--- src/rtl/tx_fdt_scheduler_if.sv ---
// tx_fdt_scheduler_if
//   Groups the byte-wide response source side and the bit-wide tx side of the
//   scheduler.
//   in_data[7:0] / in_bits[2:0] / in_last / in_valid / in_ready : byte stream
//   out_data / out_valid / out_req                              : bit stream to tx
//   The scheduler owns the tx bit stream, so it uses the master modport. The
//   application source together with the tx encoder uses the slave modport.
interface tx_fdt_scheduler_if;
    logic [7:0] in_data;
    logic [2:0] in_bits;
    logic       in_last;
    logic       in_valid;
    logic       in_ready;
    logic       out_data;
    logic       out_valid;
    logic       out_req;

    modport master (
        input  in_data, in_bits, in_last, in_valid, out_req,
        output in_ready, out_data, out_valid
    );

    modport slave (
        output in_data, in_bits, in_last, in_valid, out_req,
        input  in_ready, out_data, out_valid
    );
endinterface

--- src/rtl/tx_fdt_scheduler.sv ---
// tx_fdt_scheduler
//   Times the PICC frame delay from the end of the reader frame, launches the
//   response on the 128-cycle bit grid, and serialises response bytes LSB first
//   into the tx bit encoder.
// Ports
//   clk, rst_n          : carrier clock, asynchronous active-low reset
//   rx_eoc, rx_last_bit : end-of-reader-frame pulse and value of its last bit
//   bus (master)        : byte input (in_*) and tx bit output (out_*)
//   busy                : state is not idle
//   timeout             : one-cycle pulse, response abandoned after late slots ran out
//   underrun            : one-cycle pulse, next byte was not available at a byte boundary
// Configuration
//   TX_FDT_SCHED_PARITY_EN : when defined, an odd-parity bit follows each full byte.
module tx_fdt_scheduler #(
    parameter int unsigned FDT_N         = 9,
    parameter int unsigned TX_LATENCY    = 3,
    parameter int unsigned TIMEOUT_SLOTS = 255
) (
    input  logic               clk,
    input  logic               rst_n,
    input  logic               rx_eoc,
    input  logic               rx_last_bit,
    tx_fdt_scheduler_if.master bus,
    output logic               busy,
    output logic               timeout,
    output logic               underrun
);

    localparam logic [15:0] TargetLast1  = 16'(FDT_N * 128 + 84 - TX_LATENCY);
    localparam logic [15:0] TargetLast0  = 16'(FDT_N * 128 + 20 - TX_LATENCY);
    localparam logic [7:0]  TimeoutSlots = 8'(TIMEOUT_SLOTS);

    typedef enum logic [1:0] {StIdle, StCount, StLate, StSend} state_e;

    state_e      state_q, state_d;
    logic [15:0] cnt_q, cnt_d, cnt_inc, target;
    logic [6:0]  phase_q, phase_d, phase_inc;
    logic [7:0]  slot_q, slot_d, slot_inc;
    logic        rx_last_q, rx_last_d;
    logic [8:0]  sr_q, sr_d, load_sr;
    logic [3:0]  bit_cnt_q, bit_cnt_d, load_cnt;
    logic        byte_last_q, byte_last_d;
    logic        out_valid_q, out_valid_d;
    logic        timeout_q, timeout_d;
    logic        underrun_q, underrun_d;
    logic        full_byte, load, finish, in_ready;

    // The incremented value is what gets compared, so the cycle after rx_eoc
    // already counts as 1 and the launch cycle lands exactly on cycle T. The
    // same applies to the phase counter: grid slots fall on T + 128*k.
    assign cnt_inc   = cnt_q + 16'd1;
    assign phase_inc = phase_q + 7'd1;
    assign slot_inc  = slot_q + 8'd1;
    assign target    = rx_last_q ? TargetLast1 : TargetLast0;

    // Shift register image and bit count for the byte currently on in_data.
    always_comb begin
        full_byte = !bus.in_last || (bus.in_bits == 3'd0);
        load_sr   = {1'b0, bus.in_data};
        load_cnt  = full_byte ? 4'd8 : {1'b0, bus.in_bits};
`ifdef TX_FDT_SCHED_PARITY_EN
        if (full_byte) begin
            load_sr[8] = ~^bus.in_data;
            load_cnt   = 4'd9;
        end
`endif
    end

    always_comb begin
        state_d     = state_q;
        cnt_d       = cnt_q;
        phase_d     = phase_q;
        slot_d      = slot_q;
        rx_last_d   = rx_last_q;
        sr_d        = sr_q;
        bit_cnt_d   = bit_cnt_q;
        byte_last_d = byte_last_q;
        out_valid_d = out_valid_q;
        timeout_d   = 1'b0;
        underrun_d  = 1'b0;
        load        = 1'b0;
        finish      = 1'b0;

        unique case (state_q)
            StIdle: begin
                if (rx_eoc) begin
                    rx_last_d = rx_last_bit;
                    cnt_d     = 16'd0;
                    state_d   = StCount;
                end
            end
            StCount: begin
                if (rx_eoc) begin
                    rx_last_d = rx_last_bit;
                    cnt_d     = 16'd0;
                end else begin
                    cnt_d = cnt_inc;
                    if (cnt_inc == target) begin
                        if (bus.in_valid) begin
                            load = 1'b1;
                        end else begin
                            phase_d = 7'd0;
                            slot_d  = 8'd0;
                            state_d = StLate;
                        end
                    end
                end
            end
            StLate: begin
                if (rx_eoc) begin
                    rx_last_d = rx_last_bit;
                    cnt_d     = 16'd0;
                    phase_d   = 7'd0;
                    slot_d    = 8'd0;
                    state_d   = StCount;
                end else begin
                    phase_d = phase_inc;
                    if (phase_inc == 7'd0) begin
                        slot_d = slot_inc;
                        if (bus.in_valid) begin
                            load = 1'b1;
                        end else if (slot_inc == TimeoutSlots) begin
                            timeout_d = 1'b1;
                            phase_d   = 7'd0;
                            slot_d    = 8'd0;
                            state_d   = StIdle;
                        end
                    end
                end
            end
            StSend: begin
                if (bus.out_req) begin
                    if (bit_cnt_q == 4'd1) begin
                        if (byte_last_q) begin
                            finish = 1'b1;
                        end else if (bus.in_valid) begin
                            load = 1'b1;
                        end else begin
                            underrun_d = 1'b1;
                            finish     = 1'b1;
                        end
                    end else begin
                        sr_d      = sr_q >> 1;
                        bit_cnt_d = bit_cnt_q - 4'd1;
                    end
                end
            end
            default: state_d = StIdle;
        endcase

        if (load) begin
            sr_d        = load_sr;
            bit_cnt_d   = load_cnt;
            byte_last_d = bus.in_last;
            out_valid_d = 1'b1;
            state_d     = StSend;
        end

        // Clearing the shift register keeps out_data low between frames.
        if (finish) begin
            sr_d        = 9'd0;
            bit_cnt_d   = 4'd0;
            byte_last_d = 1'b0;
            out_valid_d = 1'b0;
            state_d     = StIdle;
        end

        in_ready = load;
    end

    always_ff @(posedge clk or negedge rst_n) begin
        if (!rst_n) begin
            state_q     <= StIdle;
            cnt_q       <= 16'd0;
            phase_q     <= 7'd0;
            slot_q      <= 8'd0;
            rx_last_q   <= 1'b0;
            sr_q        <= 9'd0;
            bit_cnt_q   <= 4'd0;
            byte_last_q <= 1'b0;
            out_valid_q <= 1'b0;
            timeout_q   <= 1'b0;
            underrun_q  <= 1'b0;
        end else begin
            state_q     <= state_d;
            cnt_q       <= cnt_d;
            phase_q     <= phase_d;
            slot_q      <= slot_d;
            rx_last_q   <= rx_last_d;
            sr_q        <= sr_d;
            bit_cnt_q   <= bit_cnt_d;
            byte_last_q <= byte_last_d;
            out_valid_q <= out_valid_d;
            timeout_q   <= timeout_d;
            underrun_q  <= underrun_d;
        end
    end

    assign bus.in_ready  = in_ready;
    assign bus.out_data  = sr_q[0];
    assign bus.out_valid = out_valid_q;
    assign busy          = (state_q != StIdle);
    assign timeout       = timeout_q;
    assign underrun      = underrun_q;

endmodule

--- src/flat_wrapper.sv ---
// flat-port wrapper written by rule: the top's interface ports become plain ports
module tx_fdt_scheduler_flat 
#(
    parameter int unsigned FDT_N         = 9,
    parameter int unsigned TX_LATENCY    = 3,
    parameter int unsigned TIMEOUT_SLOTS = 255
)
  (clk, rst_n, rx_eoc, rx_last_bit, busy, timeout, underrun, bus_in_data, bus_in_bits, bus_in_last, bus_in_valid, bus_out_req, bus_in_ready, bus_out_data, bus_out_valid);
  tx_fdt_scheduler_if bus_i ();
  input  logic clk;
  input  logic rst_n;
  input  logic rx_eoc;
  input  logic rx_last_bit;
  output logic busy;
  output logic timeout;
  output logic underrun;
  input wire logic [$bits(bus_i.in_data)-1:0] bus_in_data;
  input wire logic [$bits(bus_i.in_bits)-1:0] bus_in_bits;
  input wire logic [$bits(bus_i.in_last)-1:0] bus_in_last;
  input wire logic [$bits(bus_i.in_valid)-1:0] bus_in_valid;
  input wire logic [$bits(bus_i.out_req)-1:0] bus_out_req;
  output wire logic [$bits(bus_i.in_ready)-1:0] bus_in_ready;
  output wire logic [$bits(bus_i.out_data)-1:0] bus_out_data;
  output wire logic [$bits(bus_i.out_valid)-1:0] bus_out_valid;
  assign bus_i.in_data = bus_in_data;
  assign bus_i.in_bits = bus_in_bits;
  assign bus_i.in_last = bus_in_last;
  assign bus_i.in_valid = bus_in_valid;
  assign bus_i.out_req = bus_out_req;
  assign bus_in_ready = bus_i.in_ready;
  assign bus_out_data = bus_i.out_data;
  assign bus_out_valid = bus_i.out_valid;
  tx_fdt_scheduler #(.FDT_N(FDT_N), .TX_LATENCY(TX_LATENCY), .TIMEOUT_SLOTS(TIMEOUT_SLOTS)) u_core (.clk(clk), .rst_n(rst_n), .rx_eoc(rx_eoc), .rx_last_bit(rx_last_bit), .bus(bus_i), .busy(busy), .timeout(timeout), .underrun(underrun));
endmodule
--- config.mk ---
export PLATFORM = ihp-sg13g2
export DESIGN_NAME = tx_fdt_scheduler_flat
export DESIGN_NICKNAME = d
export VERILOG_FILES = /design/src/rtl/tx_fdt_scheduler_if.sv /design/src/rtl/tx_fdt_scheduler.sv /design/src/flat_wrapper.sv
export SDC_FILE = /design/constraint.sdc
export NUM_CORES = 1
export LEC_CHECK = 0
export BUFFER_PORTS_ARGS = -buffer_cell sg13g2_buf_2
export CAP_MARGIN = 10
export CORE_UTILIZATION = 51
export DETAILED_ROUTE_END_ITERATION = 7
export GPL_ROUTABILITY_DRIVEN = 0
export HOLD_SLACK_MARGIN = 0.1
export PLACE_DENSITY = 0.71
export SYNTH_ARGS = -nofsm -noshare
export SYNTH_HDL_FRONTEND = slang
export SYNTH_SLANG_ARGS = --single-unit
--- constraint.sdc ---
create_clock -name clk -period 1.8 [get_ports clk]
set_input_delay 0.36 -clock clk [delete_from_list [all_inputs] [get_ports clk]]
set_output_delay 0.36 -clock clk [all_outputs]
set_load 0.03 [all_outputs]
==> summary.md, run 1 <==
| Metric | Value |
|---|---|
| Run status | `finished clean` |
| Power density of the placed cells | `around 550 nW/µm²` |
| Start point of the critical path | `u_core.cnt_q[3]$_DFFE_PN0P_` |
| Max rail drop VDD | `approximately 5.7 mV` |
| Total routing resource utilization after global routing | `0.06927` |
| Count of different cell masters after synthesis | `31` |
| Chip width | `134.0 µm` |
| Count of input and output buffers | `23` |
| Register cell area after layout | `approximately 2500 µm²` |
| Arrival time at the worst endpoint | `roughly 1.8 ns` |
| Dominant cell type by area after synthesis | `sg13g2_dfrbpq_1` |
| Worst setup EP type | `flop` |
| CORE AREA | `~9300 µm²` |
| Post-route setup slack | `between 0.06 and 0.07 ns` |
| CP cell instances | `buf_2 > and4_1 > a22oi_1 > buf_1 > nor4_1 > a22oi_1 > nand2b_2 > o21ai_1` |
| Sw power | `approximately 0.78 mW` |
| Metal4 track utilization from global routing | `0` |
| Vertical extent of the die | `between 100 and 150 µm` |
| Part of the total power dissipated in sequential elements | `0.634` |
| Number of buffers and inverters on the critical path | `2` |
| Max-slew violation count | `0` |
| I/O pin count | `24` |
| Yosys warning count | `1` |
| Maximum buffer depth of the clock tree | `2` |
| Maximum number of pins on one net before global-route repair | `9` |
| Final setup violation count | `0` |
| First drt pass iteration count | `4` |
| Setup repair after global routing missed its margin | `yes` |
| Share of the synthesized area in the top cell type | `0.4904` |
| Share of total power in the clock network | `0.142` |
| Net count of the finished layout | `415` |
| Number of endpoints with negative hold slack in the final report | `0` |
| Fraction of power consumed by combinational cells | `0.224` |
| Clock tree from TritonCTS | `done` |
| Vias per inst | `6.324` |
| Synth area leaders | `sg13g2_dfrbpq_1, sg13g2_o21ai_1, sg13g2_a21oi_1` |
| Sum of negative setup slack | `0 ns` |
| Max_slew headroom | `0.8856` |
| Initial cell density of the core | `0.5372` |
| Vias in the first global route | `between 2000 and 3000` |
| Maximum clock skew at final layout | `approximately 0.0084 ns` |
| FILL cells | `523` |
| Remaining Overflow, GRT | `0` |
| Worst hold path class | `flop to flop` |
| Maximum fanout along the worst path | `8` |
| CTS clk-pin slew, worst paths | `approximately 0.050 ns` |
| Area delta synth->final | `13.84%` |
| Number of antenna diodes | `0` |
| Sw Share | `0.2511` |
| Most frequent CP cell | `sg13g2_a22oi_1` |
| Final routed wirelength across all metal layers | `8781 µm` |
| Vias | `between 2000 and 3000` |
| Post-Synthesis Cell Area | `4995 µm²` |
| Clock latency on the worst-skew pair | `between 0.2 and 0.25 ns` |
| WL Metal3 | `3972 µm` |
| Leakage | `245.8 nW` |
| Global-route wire length before repair | `around 14000 µm` |
| Path length in cells of the critical path | `8` |
| Worst min-delay path startpoint | `u_core.sr_q[7]$_DFFE_PN0P_` |
| Avg Inst Size Synth | `15.28 µm²` |
| Setup Crit Path Kind | `flop to flop` |
| Worst reg2reg path startpoint | `u_core.cnt_q[3]$_DFFE_PN0P_` |
| Gate Count Post-Synth | `327` |
| Multi-input logic area | `2380 µm²` |
| Root buffer selected by CTS | `sg13g2_buf_4` |
| Fraction of layout cells with a size suffix above 1 | `0.1372` |
| Critical path startpoint category | `flop` |
| Number of rows in the core area | `25` |
| Number of levels the H-tree was split into | `3` |
| CTS buffer count | `9` |
| Number of cells on the worst hold path | `2` |
| Total power consumption of the routed design | `~3.1 mW` |
| FF+latch count, synth | `50` |
| Cell type group with the largest total delay on the critical path | `simple AND/OR/NAND/NOR gates` |
| Grt Metal3 use | `0.1101` |
| Metal2 usage | `0.1745` |
| Die area | `about 18000 µm²` |
| Antenna viol nets, final | `0` |
| Crit path max-delay cell type | `sg13g2_nor4_1` |
| Max Fclk | `~580 MHz` |
| Layer with the highest usage after global routing | `Metal2` |
| Commonest cells in the synthesized netlist | `sg13g2_dfrbpq_1, sg13g2_o21ai_1, sg13g2_nor2_1` |
| Avg WL per Cell | `21.90 µm` |
| Drt initial violations | `around 180` |
| Wire length on Metal2 | `between 4000 and 5000 µm` |
| DP Worst Slack | `0.07257 ns` |
| Predominant post-synthesis flop cell | `sg13g2_dfrbpq_1` |
| Internal power | `approximately 2.3 mW` |
| Maximum capacitance violations | `0` |
| Post-DP HPWL | `between 6000 and 7000 µm` |
| Fin util | `0.6115` |
| Nets in the synthesized netlist | `345` |
| Placed instance count | `roughly 370` |
| Non-Filler Instances | `between 400 and 500` |
| Seq/Total Area, Yosys | `0.4904` |
| Maximum single-stage delay on the critical path | `between 0.2 and 0.3 ns` |
| Time the final worst path needs with I/O delays and setup | `approximately 1.7 ns` |
| Number of antenna violations at the first check in global routing | `0` |
| Detailed-routed wire length on Metal4 | `between 200 and 250 µm` |
| Data required, critical path | `about 1.9 ns` |
| Count of clock tree sinks | `50` |
| Count of unresolved DRC violations after routing | `0` |
| Most common cell in the netlist | `sg13g2_dfrbpq_1` |
| Measured slew at the worst slew-check pin | `about 0.29 ns` |
| Number of max-fanout violations in the final report | `0` |
| Final Cycle Share | `0.9631` |
| N_taps | `0` |
| Number of cells on the worst reg-to-reg path | `8` |
==> sequential cells by signal, indices dropped and copies added (netlist names), 2 cells and up <==
signal	flops
u_core.phase_q	7
u_core.slot_q	8
u_core.state_q	2
u_core.bit_cnt_q	4
u_core.cnt_q	16
u_core.sr_q	8
==> per-layer routing <==
metal	vias up	share of wire
Metal2	1141	0.52
Metal5	-	0
Metal1	1344	-
Metal4	0	0.024
Metal3	51	0.45
==> worst min-delay path: cells and delay by family (launching register included) <==
| kind | cells | cell delay [ns] |
|---|---|---|
| AOI/OAI and AO/OA | 1 | 0.04 |
| DFF | 1 | 0.19 |
| and+or+nand+nor | 1 | 0.04 |
==> cells by family (layout without fill, tap and decap cells) <==
| logic type | Yosys count | after routing | share of synthesized area |
|---|---|---|---|
| multiplexers | 2 | 2 | 0.007266 |
| AO/OA/AOI/OAI | 101 | 101 | 0.1953 |
| AND/OR/NAND/NOR | 144 | 144 | 0.2579 |
| buffers and inverters | 26 | 100 | 0.03742 |
| XOR/XNOR | 4 | 4 | 0.01162 |
| flip-flops | 50 | 50 | 0.4904 |
==> cell usage in the layout, fill, tap and decap left out <==
cell type	instances
sg13g2_o21ai_1	49
sg13g2_buf_1	42
sg13g2_dfrbpq_1	40
sg13g2_nor2_1	33
sg13g2_a21oi_1	30
sg13g2_nand2_1	29
sg13g2_buf_2	27
sg13g2_inv_1	19
sg13g2_nand2b_1	15
sg13g2_a22oi_1	13
sg13g2_nand3_1	12
sg13g2_nor3_1	11
sg13g2_dfrbpq_2	10
sg13g2_buf_4	9
sg13g2_nand4_1	8
sg13g2_nor2b_1	7
sg13g2_a21o_1	7
sg13g2_and2_1	6
sg13g2_nor4_1	5
sg13g2_nand3b_1	4
sg13g2_or2_1	3
sg13g2_nor4_2	3
sg13g2_and3_1	3
sg13g2_xnor2_1	3
sg13g2_or4_1	2
sg13g2_mux2_1	2
sg13g2_buf_8	2
sg13g2_nor3_2	1
sg13g2_xor2_1	1
sg13g2_and4_1	1
sg13g2_a21oi_2	1
sg13g2_inv_2	1
sg13g2_nand2b_2	1
sg13g2_a221oi_1	1
==> cell type report <==
type                            count  area share
Clock inverter                      6    0.005743
Timing Repair Buffer               71      0.1050
Clock buffer                        9     0.02297
Inverter                           14     0.01372
Sequential cell                    50      0.4339
Multi-Input combinational cell    251      0.4186
==> through the flow <==
| step | instance area [µm²] | hold WS [ns] |
|---|---|---|
| 6_report | 5686 | 0.2972 |
| 5_1_grt | 5686 | 0.2791 |
| 4_1_cts | 5590 | 0.2934 |
| 3_5_place_dp | 5365 | 0.2872 |
| 3_3_place_gp | 5365 | 0.2769 |
| 2_1_floorplan | 4995 | 0.2672 |
==> worst paths after layout <==
check,to,slack (ns)
min in group asynchronous,u_core.sr_q[4]$_DFFE_PN0P_,0.32
hold / removal,u_core.sr_q[7]$_DFFE_PN0P_,0.30
setup / recovery,u_core.slot_q[7]$_DFFE_PN0P_,0.07
hold reg to reg,u_core.sr_q[7]$_DFFE_PN0P_,0.30
setup reg to reg,u_core.slot_q[7]$_DFFE_PN0P_,0.07
max in group asynchronous,u_core.phase_q[1]$_DFFE_PN0P_,0.96
==> power groups by stage <==
stage                     registers [mW]  logic (mW)  clock network (mW)
after floorplan                     1.96       0.466                   0
after global placement              1.98       0.666                   0
after detailed placement            1.99       0.671                   0
after CTS                           1.97       0.677               0.455
after global routing                1.99       0.776               0.497
final                               1.97       0.697               0.440
==> what timing repair did <==
action,4_1_cts,5_1_grt
setup buffers,5,9
resized for setup,4,14
endpoints found under the setup margin,1,16
hold buffers,0,0
cloned,0,0
pin swaps,4,14
Power figures use the tool's default switching activity.
==> inputs of run 2 (changes only) <==
ABC_AREA = 1   (was default)
PLACE_DENSITY = 0.73   (was 0.71)
==> run 2 against run 1 <==
- the run now ends with setup timing unresolved
- design area up 14%
- critical path depth increased by 4
- die area up 3.2%
- sequential share of layout area decreased by 5.6 points
- register-to-register slack got worse by 0.36 ns
- via count grew 12%
- synthesized cell count is 20% higher
- clock power about the same
- combinational power increased by 41%
- hold slack got worse by 0.012 ns
- setup slack got worse by 0.43 ns
- first-iteration DRC count decreased by 21%
- critical path type is now flop to output pin
- largest power group unchanged
==> summary.md, run 2 <==
| Metric | Value |
|---|---|
| Sw Share | `0.2726 (+0.02150)` |
| Number of rows in the core area | `26 (+4.0%)` |
| Avg Inst Size Synth | `13.30 µm² (-13%)` |
| Worst hold path class | `input pin to flop` |
| Max-slew violation count | `0 (unchanged)` |
| Hold-fix buffer count after cts | `0 (unchanged)` |
| Clock latency on the worst-skew pair | `0.23 ns (about the same)` |
| Max Fclk | `463.3 MHz (-20%)` |
| Post-route cell area | `6499 µm² (+14%)` |
| Proportion of synthesized area in mux cells | `0 (-0.007266)` |
| Combinational family with the most area after synthesis | `simple AND/OR/NAND/NOR gates` |
| DP Worst Slack | `-0.1068 ns (-0.1794 ns)` |
| Yosys warning count | `1 (unchanged)` |
| Global-route wire length before repair | `16050 µm (+13%)` |
| Max rail drop VDD | `6.454 mV (+14%)` |
| Part of the total power dissipated in sequential elements | `0.579 (-0.055)` |
| Vias per inst | `5.694 (-10%)` |
| Violations in the final reports | `setup timing` |
| Most frequent CP cell | `sg13g2_nand3_1` |
| Number of endpoints with negative hold slack in the final report | `0 (unchanged)` |
| Count of input and output buffers | `23 (unchanged)` |
| Arrival time at the worst endpoint | `1.80 ns (-0.03 ns)` |
| Drt initial violations | `138 (-21%)` |
| Internal power | `2.459 mW (+5.6%)` |
| Max_slew headroom | `0.8744 (-0.01119)` |
| Final routed wirelength across all metal layers | `9777 µm (+11%)` |
| Registers with the most flip-flops | `u_core.cnt_q: 16 flops, u_core.slot_q: 8 flops, u_core.sr_q: 8 flops` |
| Share of the synthesized area in the top cell type | `0.4699 (-0.02052)` |
| Count of different cell masters after synthesis | `25 (-19%)` |
| Antenna viol nets, final | `0 (unchanged)` |
| Vias in the first global route | `2713 (+6.8%)` |
| Power density of the placed cells | `520.1 nW/µm² (-4.9%)` |
| Vias | `2847 (+12%)` |
| Total power consumption of the routed design | `3.380 mW (+8.7%)` |
| Root buffer selected by CTS | `sg13g2_buf_4` |
| Worst setup EP type | `output pin` |
| Reg-to-reg setup timing slack | `-0.29 ns (-0.36 ns)` |
| Count of unresolved DRC violations after routing | `0 (unchanged)` |
| Worst min-delay path startpoint | `bus_in_data[7]` |
| Worst reg2reg path startpoint | `u_core.cnt_q[2]$_DFFE_PN0P_` |
| Run status | `finished with violations` |
| FF+latch count, synth | `50 (unchanged)` |
| Most common cell in the netlist | `sg13g2_nand2_1` |
| Simple-Gate Fraction of Synth Area | `0.3404 (+0.08249)` |
| Parity-gate share of the synthesized area counting xor and xnor cells | `0.03342 (+0.02179)` |
| Critical path startpoint category | `flop` |
| Fraction of power consumed by combinational cells | `0.291 (+0.067)` |
| CTS buffer count | `9 (unchanged)` |
| Sum of negative setup slack | `-6.412 ns (-6.412 ns)` |
| Reg2Reg Capture Point | `u_core.sr_q[2]$_DFFE_PN0P_` |
| Post-DP HPWL | `7138 µm (+12%)` |
| CORE AREA | `9907 µm² (+6.5%)` |
| Post-route setup slack | `-0.3587 ns (-0.4250 ns)` |
| Final Cycle Share | `1.199 (+0.2361)` |
| First drt pass iteration count | `4 (unchanged)` |
| Max FFs per register | `16 (unchanged)` |
| I/O pin count | `24 (unchanged)` |
| Measured slew at the worst slew-check pin | `0.3148 ns (+0.02806 ns)` |
| Nets in the synthesized netlist | `410 (+19%)` |
| Setup Crit Path Kind | `flop to output pin` |
| Share of total power in the clock network | `0.130 (-0.012)` |
| Clock tree from TritonCTS | `done` |
| Maximum capacitance violations | `0 (unchanged)` |
| Predominant post-synthesis flop cell | `sg13g2_dfrbpq_1` |
| N_taps | `0 (unchanged)` |
| Number of cells on the worst reg-to-reg path | `19 (+11)` |
| Die area | `18520 µm² (+3.2%)` |
| Maximum buffer depth of the clock tree | `2 (unchanged)` |
| FILL cells | `509 (-2.7%)` |
| Data required, critical path | `1.44 ns (-0.45 ns)` |
| Initial cell density of the core | `0.5262 (-0.01098)` |
| Compound-gate portion of the synthesized area | `0.08874 (-0.1066)` |
| Most frequent cells in the layout | `sg13g2_nand2_1, sg13g2_inv_1, sg13g2_buf_1` |
| Leakage | `249.8 nW (+1.6%)` |
| CP cell instances | `nand3_1 > nor3_2 > nand4_1 > nor3_2 > nand3_1 > nor2_2 > nand3_1 > buf_2 > xnor2_1 > nand3_1 > nand2_2 > buf_8` |
| Endpoint, Worst Hold | `u_core.sr_q[7]$_DFFE_PN0P_` |
| Maximum clock skew at final layout | `0.004674 ns (-0.003743 ns)` |
| Dominant cell type by area after synthesis | `sg13g2_dfrbpq_1` |
| Number of cells on the worst hold path | `3 (+1)` |
| Time the final worst path needs with I/O delays and setup | `2.159 ns (+0.4250 ns)` |
| Remaining Overflow, GRT | `0 (unchanged)` |
| Maximum fanout along the worst path | `3 (-5)` |
| Crit path max-delay cell type | `sg13g2_dfrbpq_2` |
| Cell type group with the largest total delay on the critical path | `simple AND/OR/NAND/NOR gates` |
| Vertical extent of the die | `136.1 µm (+1.6%)` |
| Setup repair after global routing missed its margin | `yes` |
| Number of buffers and inverters on the critical path | `2 (unchanged)` |
| Seq/Total Area, Yosys | `0.4699 (-0.02052)` |
| Number of max-fanout violations in the final report | `0 (unchanged)` |
| Final setup violation count | `31 (+31)` |
| Register with the most flip-flops | `u_core.cnt_q` |
| Count of clock tree sinks | `50 (unchanged)` |
| Fraction of layout cells with a size suffix above 1 | `0.2060 (+0.06884)` |
| Net count of the finished layout | `514 (+24%)` |
| Area delta synth->final | `24.68%` |
| Post-Place Cell Area | `5859 µm² (+9.2%)` |
| Path length in cells of the critical path | `12 (+4)` |
| Commonest cells in the synthesized netlist | `sg13g2_nand2_1, sg13g2_inv_1, sg13g2_dfrbpq_1` |
| Most common library cell in the layout ignoring fill and taps | `sg13g2_nand2_1` |
| CTS clk-pin slew, worst paths | `0.05 ns (about the same)` |
| Total routing resource utilization after global routing | `0.07679 (+0.007516)` |
| Number of antenna violations at the first check in global routing | `0 (unchanged)` |
| Sw power | `0.9214 mW (+18%)` |
| Maximum number of pins on one net before global-route repair | `9 (unchanged)` |
| Synth area leaders | `sg13g2_dfrbpq_1, sg13g2_nand2_1, sg13g2_inv_1` |
| Number of antenna diodes | `0 (unchanged)` |
| Chip width | `136.1 µm (+1.6%)` |
| Maximum single-stage delay on the critical path | `0.20 ns (-0.06 ns)` |
| Gate Count Post-Synth | `392 (+20%)` |
| Post-Synthesis Cell Area | `5213 µm² (+4.4%)` |
| Avg WL per Cell | `19.55 µm (-11%)` |
| Number of levels the H-tree was split into | `3 (unchanged)` |
[run 2: changes by cell type after synthesis, sizes merged, moves of 7 or more]
cell    delta
nand2     +88
inv       +42
nand3     +20
a21oi     -17
o21ai     -16
a22oi     -11
nand2b     -9
xnor2      +8
a21o       -7
buf        -7
[run 2: metrics by stage]
step	hold WS (ns)	cells	utilization
after floorplan	0.2530	392	-
after global placement	0.2825	470	0.5914
after detailed placement	0.2856	470	0.5914
after CTS	0.2729	498	0.6313
after global routing	0.2671	500	0.6560
final	0.2852	500	0.6560
[run 2: area by class of cell]
| class | count | area [µm²] | area share |
|---|---|---|---|
| multi-input combinational | 281 | 2538 | 0.3906 |
| sequential | 50 | 2455 | 0.3777 |
| timing repair buffer | 98 | 1020 | 0.1569 |
| inverter | 56 | 323.0 | 0.04969 |
| clock buffer | 9 | 130.6 | 0.02010 |
| clock inverter | 6 | 32.66 | 0.005025 |
[run 2: power by group through the flow]
stage | Combinational [mW] | Sequential [mW] | Clock (mW)
6_report | 0.983 | 1.96 | 0.441
3_3_place_gp | 0.758 | 1.96 | 0
4_1_cts | 0.837 | 1.95 | 0.456
2_1_floorplan | 0.538 | 1.96 | 0
5_1_grt | 1.09 | 1.97 | 0.499
3_5_place_dp | 0.786 | 1.97 | 0
[run 2: metal layers]
layer,share of wire,vias to the layer above,routed length [µm],global-route usage
Metal1,-,1505,-,-
Metal2,0.56,1269,5511,0.2116
Metal3,0.40,73,3943,0.1078
Metal4,0.033,0,321,0
Metal5,0,-,0,0
[run 2: kinds of logic (layout without fill, tap and decap cells)]
| group | after synthesis | in the layout |
|---|---|---|
| and+or+nand+nor | 219 | 219 |
| xor gates and xnor gates | 12 | 12 |
| AOI/OAI and AO/OA | 50 | 50 |
| buffers and inverters | 61 | 169 |
| DFF | 50 | 50 |
[run 2: how the worst max path moves through the flow]
| stage | slack [ns] | from | endpoint |
|---|---|---|---|
| after floorplan | -0.16 | u_core.cnt_q[2]$_DFFE_PN0P_ | bus_in_ready |
| after detailed placement | -0.11 | u_core.cnt_q[2]$_DFFE_PN0P_ | u_core.sr_q[1]$_DFFE_PN0P_ |
| after CTS | -0.26 | u_core.cnt_q[0]$_DFFE_PN0P_ | bus_in_ready |
| final | -0.36 | u_core.cnt_q[2]$_DFFE_PN0P_ | bus_in_ready |
| after global placement | -0.05 | u_core.cnt_q[2]$_DFFE_PN0P_ | bus_in_ready |
| after global routing | -0.58 | u_core.cnt_q[2]$_DFFE_PN0P_ | bus_in_ready |
[run 2: timing repair]
item / 4_1_cts / 5_1_grt
gates resized for setup: 21 / 48
setup buffers: 16 / 15
pin swaps: 12 / 18
setup endpoints to repair: 29 / 32
[run 2: worst min-delay path, stage by stage]
cell	delay, ns
sg13g2_buf_2	0.06
sg13g2_nand2_1	0.04
sg13g2_o21ai_1	0.04
==> inputs of run 3 (changes only) <==
clock period = 2.1 ns   (was 1.8 ns; I/O delays follow)
==> run 3 against run 2 <==
- the flow still finishes with violations (setup timing)
- combinational power fell by 30%
- clock skew decreased by 0.0012 ns
- utilization is 5.6 points lower
- sequential power fell by 14%
- critical path depth up 4
- die area is the same
==> summary.md, run 3 (synthesized netlist as in run 2, its figures left out) <==
| Metric | Value |
|---|---|
| Start point of the critical path | `u_core.cnt_q[1]$_DFFE_PN0P_` |
| Maximum fanout along the worst path | `4 (+1)` |
| Setup Crit Path Kind | `flop to output pin` |
| Violations in the final reports | `setup timing` |
| Max rail drop VDD | `8.270 mV (+28%)` |
| Area delta synth->final | `14.10%` |
| Drt initial violations | `139 (+0.72%)` |
| Fin util | `0.6004 (-0.05568)` |
| Initial cell density of the core | `0.5262 (unchanged)` |
| Number of max-fanout violations in the final report | `0 (unchanged)` |
| Non-Filler Instances | `469 (-6.2%)` |
| Total power consumption of the routed design | `2.744 mW (-19%)` |
| Post-route setup slack | `-0.1198 ns (+0.2389 ns)` |
| Measured slew at the worst slew-check pin | `0.2627 ns (-0.05215 ns)` |
| Remaining Overflow, GRT | `0 (unchanged)` |
| Max FFs per register | `16 (unchanged)` |
| Reg2Reg Capture Point | `u_core.sr_q[2]$_DFFE_PN0P_` |
| Clock tree from TritonCTS | `done` |
| Count of unresolved DRC violations after routing | `0 (unchanged)` |
| Total routing resource utilization after global routing | `0.07256 (-0.004226)` |
| Root buffer selected by CTS | `sg13g2_buf_4` |
| Fraction of power consumed by combinational cells | `0.250 (-0.041)` |
| Maximum number of pins on one net before global-route repair | `9 (unchanged)` |
| Share of total power in the clock network | `0.138 (+0.008)` |
| Register with the most flip-flops | `u_core.cnt_q` |
| Number of rows in the core area | `26 (unchanged)` |
| Antenna viol nets, final | `0 (unchanged)` |
| Die area | `18520 µm² (unchanged)` |
| Register cell area after layout | `2455 µm² (unchanged)` |
| Maximum buffer depth of the clock tree | `2 (unchanged)` |
| Vertical extent of the die | `136.1 µm (unchanged)` |
| Number of endpoints with negative hold slack in the final report | `0 (unchanged)` |
| Sw power | `0.7313 mW (-21%)` |
| I/O pin count | `24 (unchanged)` |
| Worst reg2reg path startpoint | `u_core.cnt_q[1]$_DFFE_PN0P_` |
| Max-slew violation count | `0 (unchanged)` |
| Critical path startpoint category | `flop` |
| Data required, critical path | `1.68 ns (+0.24 ns)` |
| Final Cycle Share | `1.057` |
| CORE AREA | `9907 µm² (unchanged)` |
| Global-route wire length before repair | `15200 µm (-5.3%)` |
| N_taps | `0 (unchanged)` |
| Number of antenna diodes | `0 (unchanged)` |
| Chip width | `136.1 µm (unchanged)` |
| Run status | `finished with violations` |
| FILL cells | `573 (+13%)` |
| Post-route cell area | `5948 µm² (-8.5%)` |
| Max Fclk | `450.5 MHz` |
| Post-DP HPWL | `6826 µm (-4.4%)` |
| Maximum capacitance violations | `0 (unchanged)` |
| Final setup violation count | `1 (-97%)` |
| Number of levels the H-tree was split into | `3 (unchanged)` |
| DP Worst Slack | `-0.04196 ns (+0.06486 ns)` |
| Count of input and output buffers | `23 (unchanged)` |
| Avg WL per Cell | `19.78 µm (+1.1%)` |
| Most frequent cells in the layout | `sg13g2_nand2_1, sg13g2_inv_1, sg13g2_dfrbpq_1` |
| First drt pass iteration count | `4 (unchanged)` |
| Sw Share | `0.2665 (-0.006100)` |
| CTS buffer count | `9 (unchanged)` |
| Reg-to-reg setup timing slack | `0.05 ns (+0.34 ns)` |
| Post-Place Cell Area | `5574 µm² (-4.9%)` |
| Leakage | `267.0 nW (+6.9%)` |
| CTS clk-pin slew, worst paths | `0.05 ns (about the same)` |
| Internal power | `2.013 mW (-18%)` |
| Max_slew headroom | `0.8952 (+0.02080)` |
| Power density of the placed cells | `461.4 nW/µm² (-11%)` |
| Placed instance count | `435 (-7.4%)` |
| Worst hold path class | `flop to flop` |
| Count of clock tree sinks | `50 (unchanged)` |
| Sum of negative setup slack | `-0.1198 ns (+6.293 ns)` |
| Part of the total power dissipated in sequential elements | `0.612 (+0.033)` |
| Number of cells on the worst reg-to-reg path | `20 (+1)` |
| Net count of the finished layout | `483 (-6.0%)` |
| Clock latency on the worst-skew pair | `0.23 ns (about the same)` |
| Arrival time at the worst endpoint | `1.80 ns (about the same)` |
| Number of antenna violations at the first check in global routing | `0 (unchanged)` |
| Time the final worst path needs with I/O delays and setup | `roughly 2.2 ns` |
| Fin Hold WS | `0.3013 ns (+0.01616 ns)` |
| Most common library cell in the layout ignoring fill and taps | `sg13g2_nand2_1` |
| Fraction of layout cells with a size suffix above 1 | `0.1322 (-0.07380)` |
| Setup repair after global routing missed its margin | `yes` |
| Maximum clock skew at final layout | `0.003462 ns (-0.001212 ns)` |
| Vias | `2668 (-6.3%)` |
| Registers with the most flip-flops | `u_core.cnt_q: 16 flops, u_core.slot_q: 8 flops, u_core.sr_q: 8 flops` |
| Vias in the first global route | `2631 (-3.0%)` |
| Termination of the worst setup path | `bus_in_ready` |
| Hold-fix buffer count after cts | `0 (unchanged)` |
| Worst setup EP type | `output pin` |
| Vias per inst | `5.689 (about the same)` |
| Final routed wirelength across all metal layers | `9276 µm (-5.1%)` |
| Multi-input logic area | `2440 µm² (-3.9%)` |
-- run 3: cell types whose count changed in the layout (fill, tap and decap cells not counted), sizes merged --
cell / change
buf: -31
-- run 3: layout make-up --
cell class                      count  area share
Clock inverter                      6    0.005491
Sequential cell                    50      0.4128
Multi-Input combinational cell    281      0.4103
Timing Repair Buffer               67     0.09762
Clock buffer                        9     0.02196
Inverter                           56     0.05186
-- run 3: worst max-delay path, cell delays in order, from the launching register on --
cell and delay, ns:
sg13g2_dfrbpq_2 0.21, sg13g2_nand2_2 0.06, sg13g2_nor3_2 0.14, sg13g2_nand4_1 0.12
sg13g2_buf_2 0.12, sg13g2_nand2_1 0.05, sg13g2_nand2_2 0.05, sg13g2_nor2b_1 0.07
sg13g2_nand2_1 0.06, sg13g2_nor2_1 0.08, sg13g2_nand2_2 0.07, sg13g2_nor2_2 0.08
sg13g2_nand3_1 0.09, sg13g2_nor2b_2 0.07, sg13g2_nand3_1 0.11, sg13g2_nand2_2 0.07
sg13g2_buf_8 0.09
-- run 3: how the worst min path moves through the flow --
stage | start | end | cells after the start
4_1_cts | u_core.slot_q[5]$_DFFE_PN0P_ | u_core.slot_q[5]$_DFFE_PN0P_ | 2
3_3_place_gp | u_core.sr_q[0]$_DFFE_PN0P_ | u_core.sr_q[0]$_DFFE_PN0P_ | 2
5_1_grt | u_core.slot_q[5]$_DFFE_PN0P_ | u_core.slot_q[5]$_DFFE_PN0P_ | 2
3_5_place_dp | u_core.slot_q[5]$_DFFE_PN0P_ | u_core.slot_q[5]$_DFFE_PN0P_ | 2
2_1_floorplan | u_core.byte_last_q$_DFFE_PN0P_ | u_core.underrun$_DFF_PN0_ | 1
6_report | u_core.slot_q[5]$_DFFE_PN0P_ | u_core.slot_q[5]$_DFFE_PN0P_ | 2
-- run 3: metal layers --
metal / track usage / vias up / routed length (µm)
Metal3: 0.1073 / 54 / 3893
Metal4: 0 / 0 / 280
Metal2: 0.1930 / 1178 / 5103
Metal1: - / 1436 / -
Metal5: 0 / - / 0
-- run 3: power by group through the flow --
| stage | Clock (mW) | Combinational, mW | Sequential, mW |
|---|---|---|---|
| 3_3_place_gp | 0 | 0.615 | 1.69 |
| 6_report | 0.379 | 0.687 | 1.68 |
| 5_1_grt | 0.427 | 0.780 | 1.69 |
| 3_5_place_dp | 0 | 0.632 | 1.69 |
| 2_1_floorplan | 0 | 0.447 | 1.68 |
| 4_1_cts | 0.393 | 0.653 | 1.68 |
-- run 3: timing repair --
| item | CTS | global route |
|---|---|---|
| resized for setup | 10 | 12 |
| setup endpoints to repair | 16 | 31 |
| setup buffers | 16 | 9 |
| pin swaps | 6 | 5 |
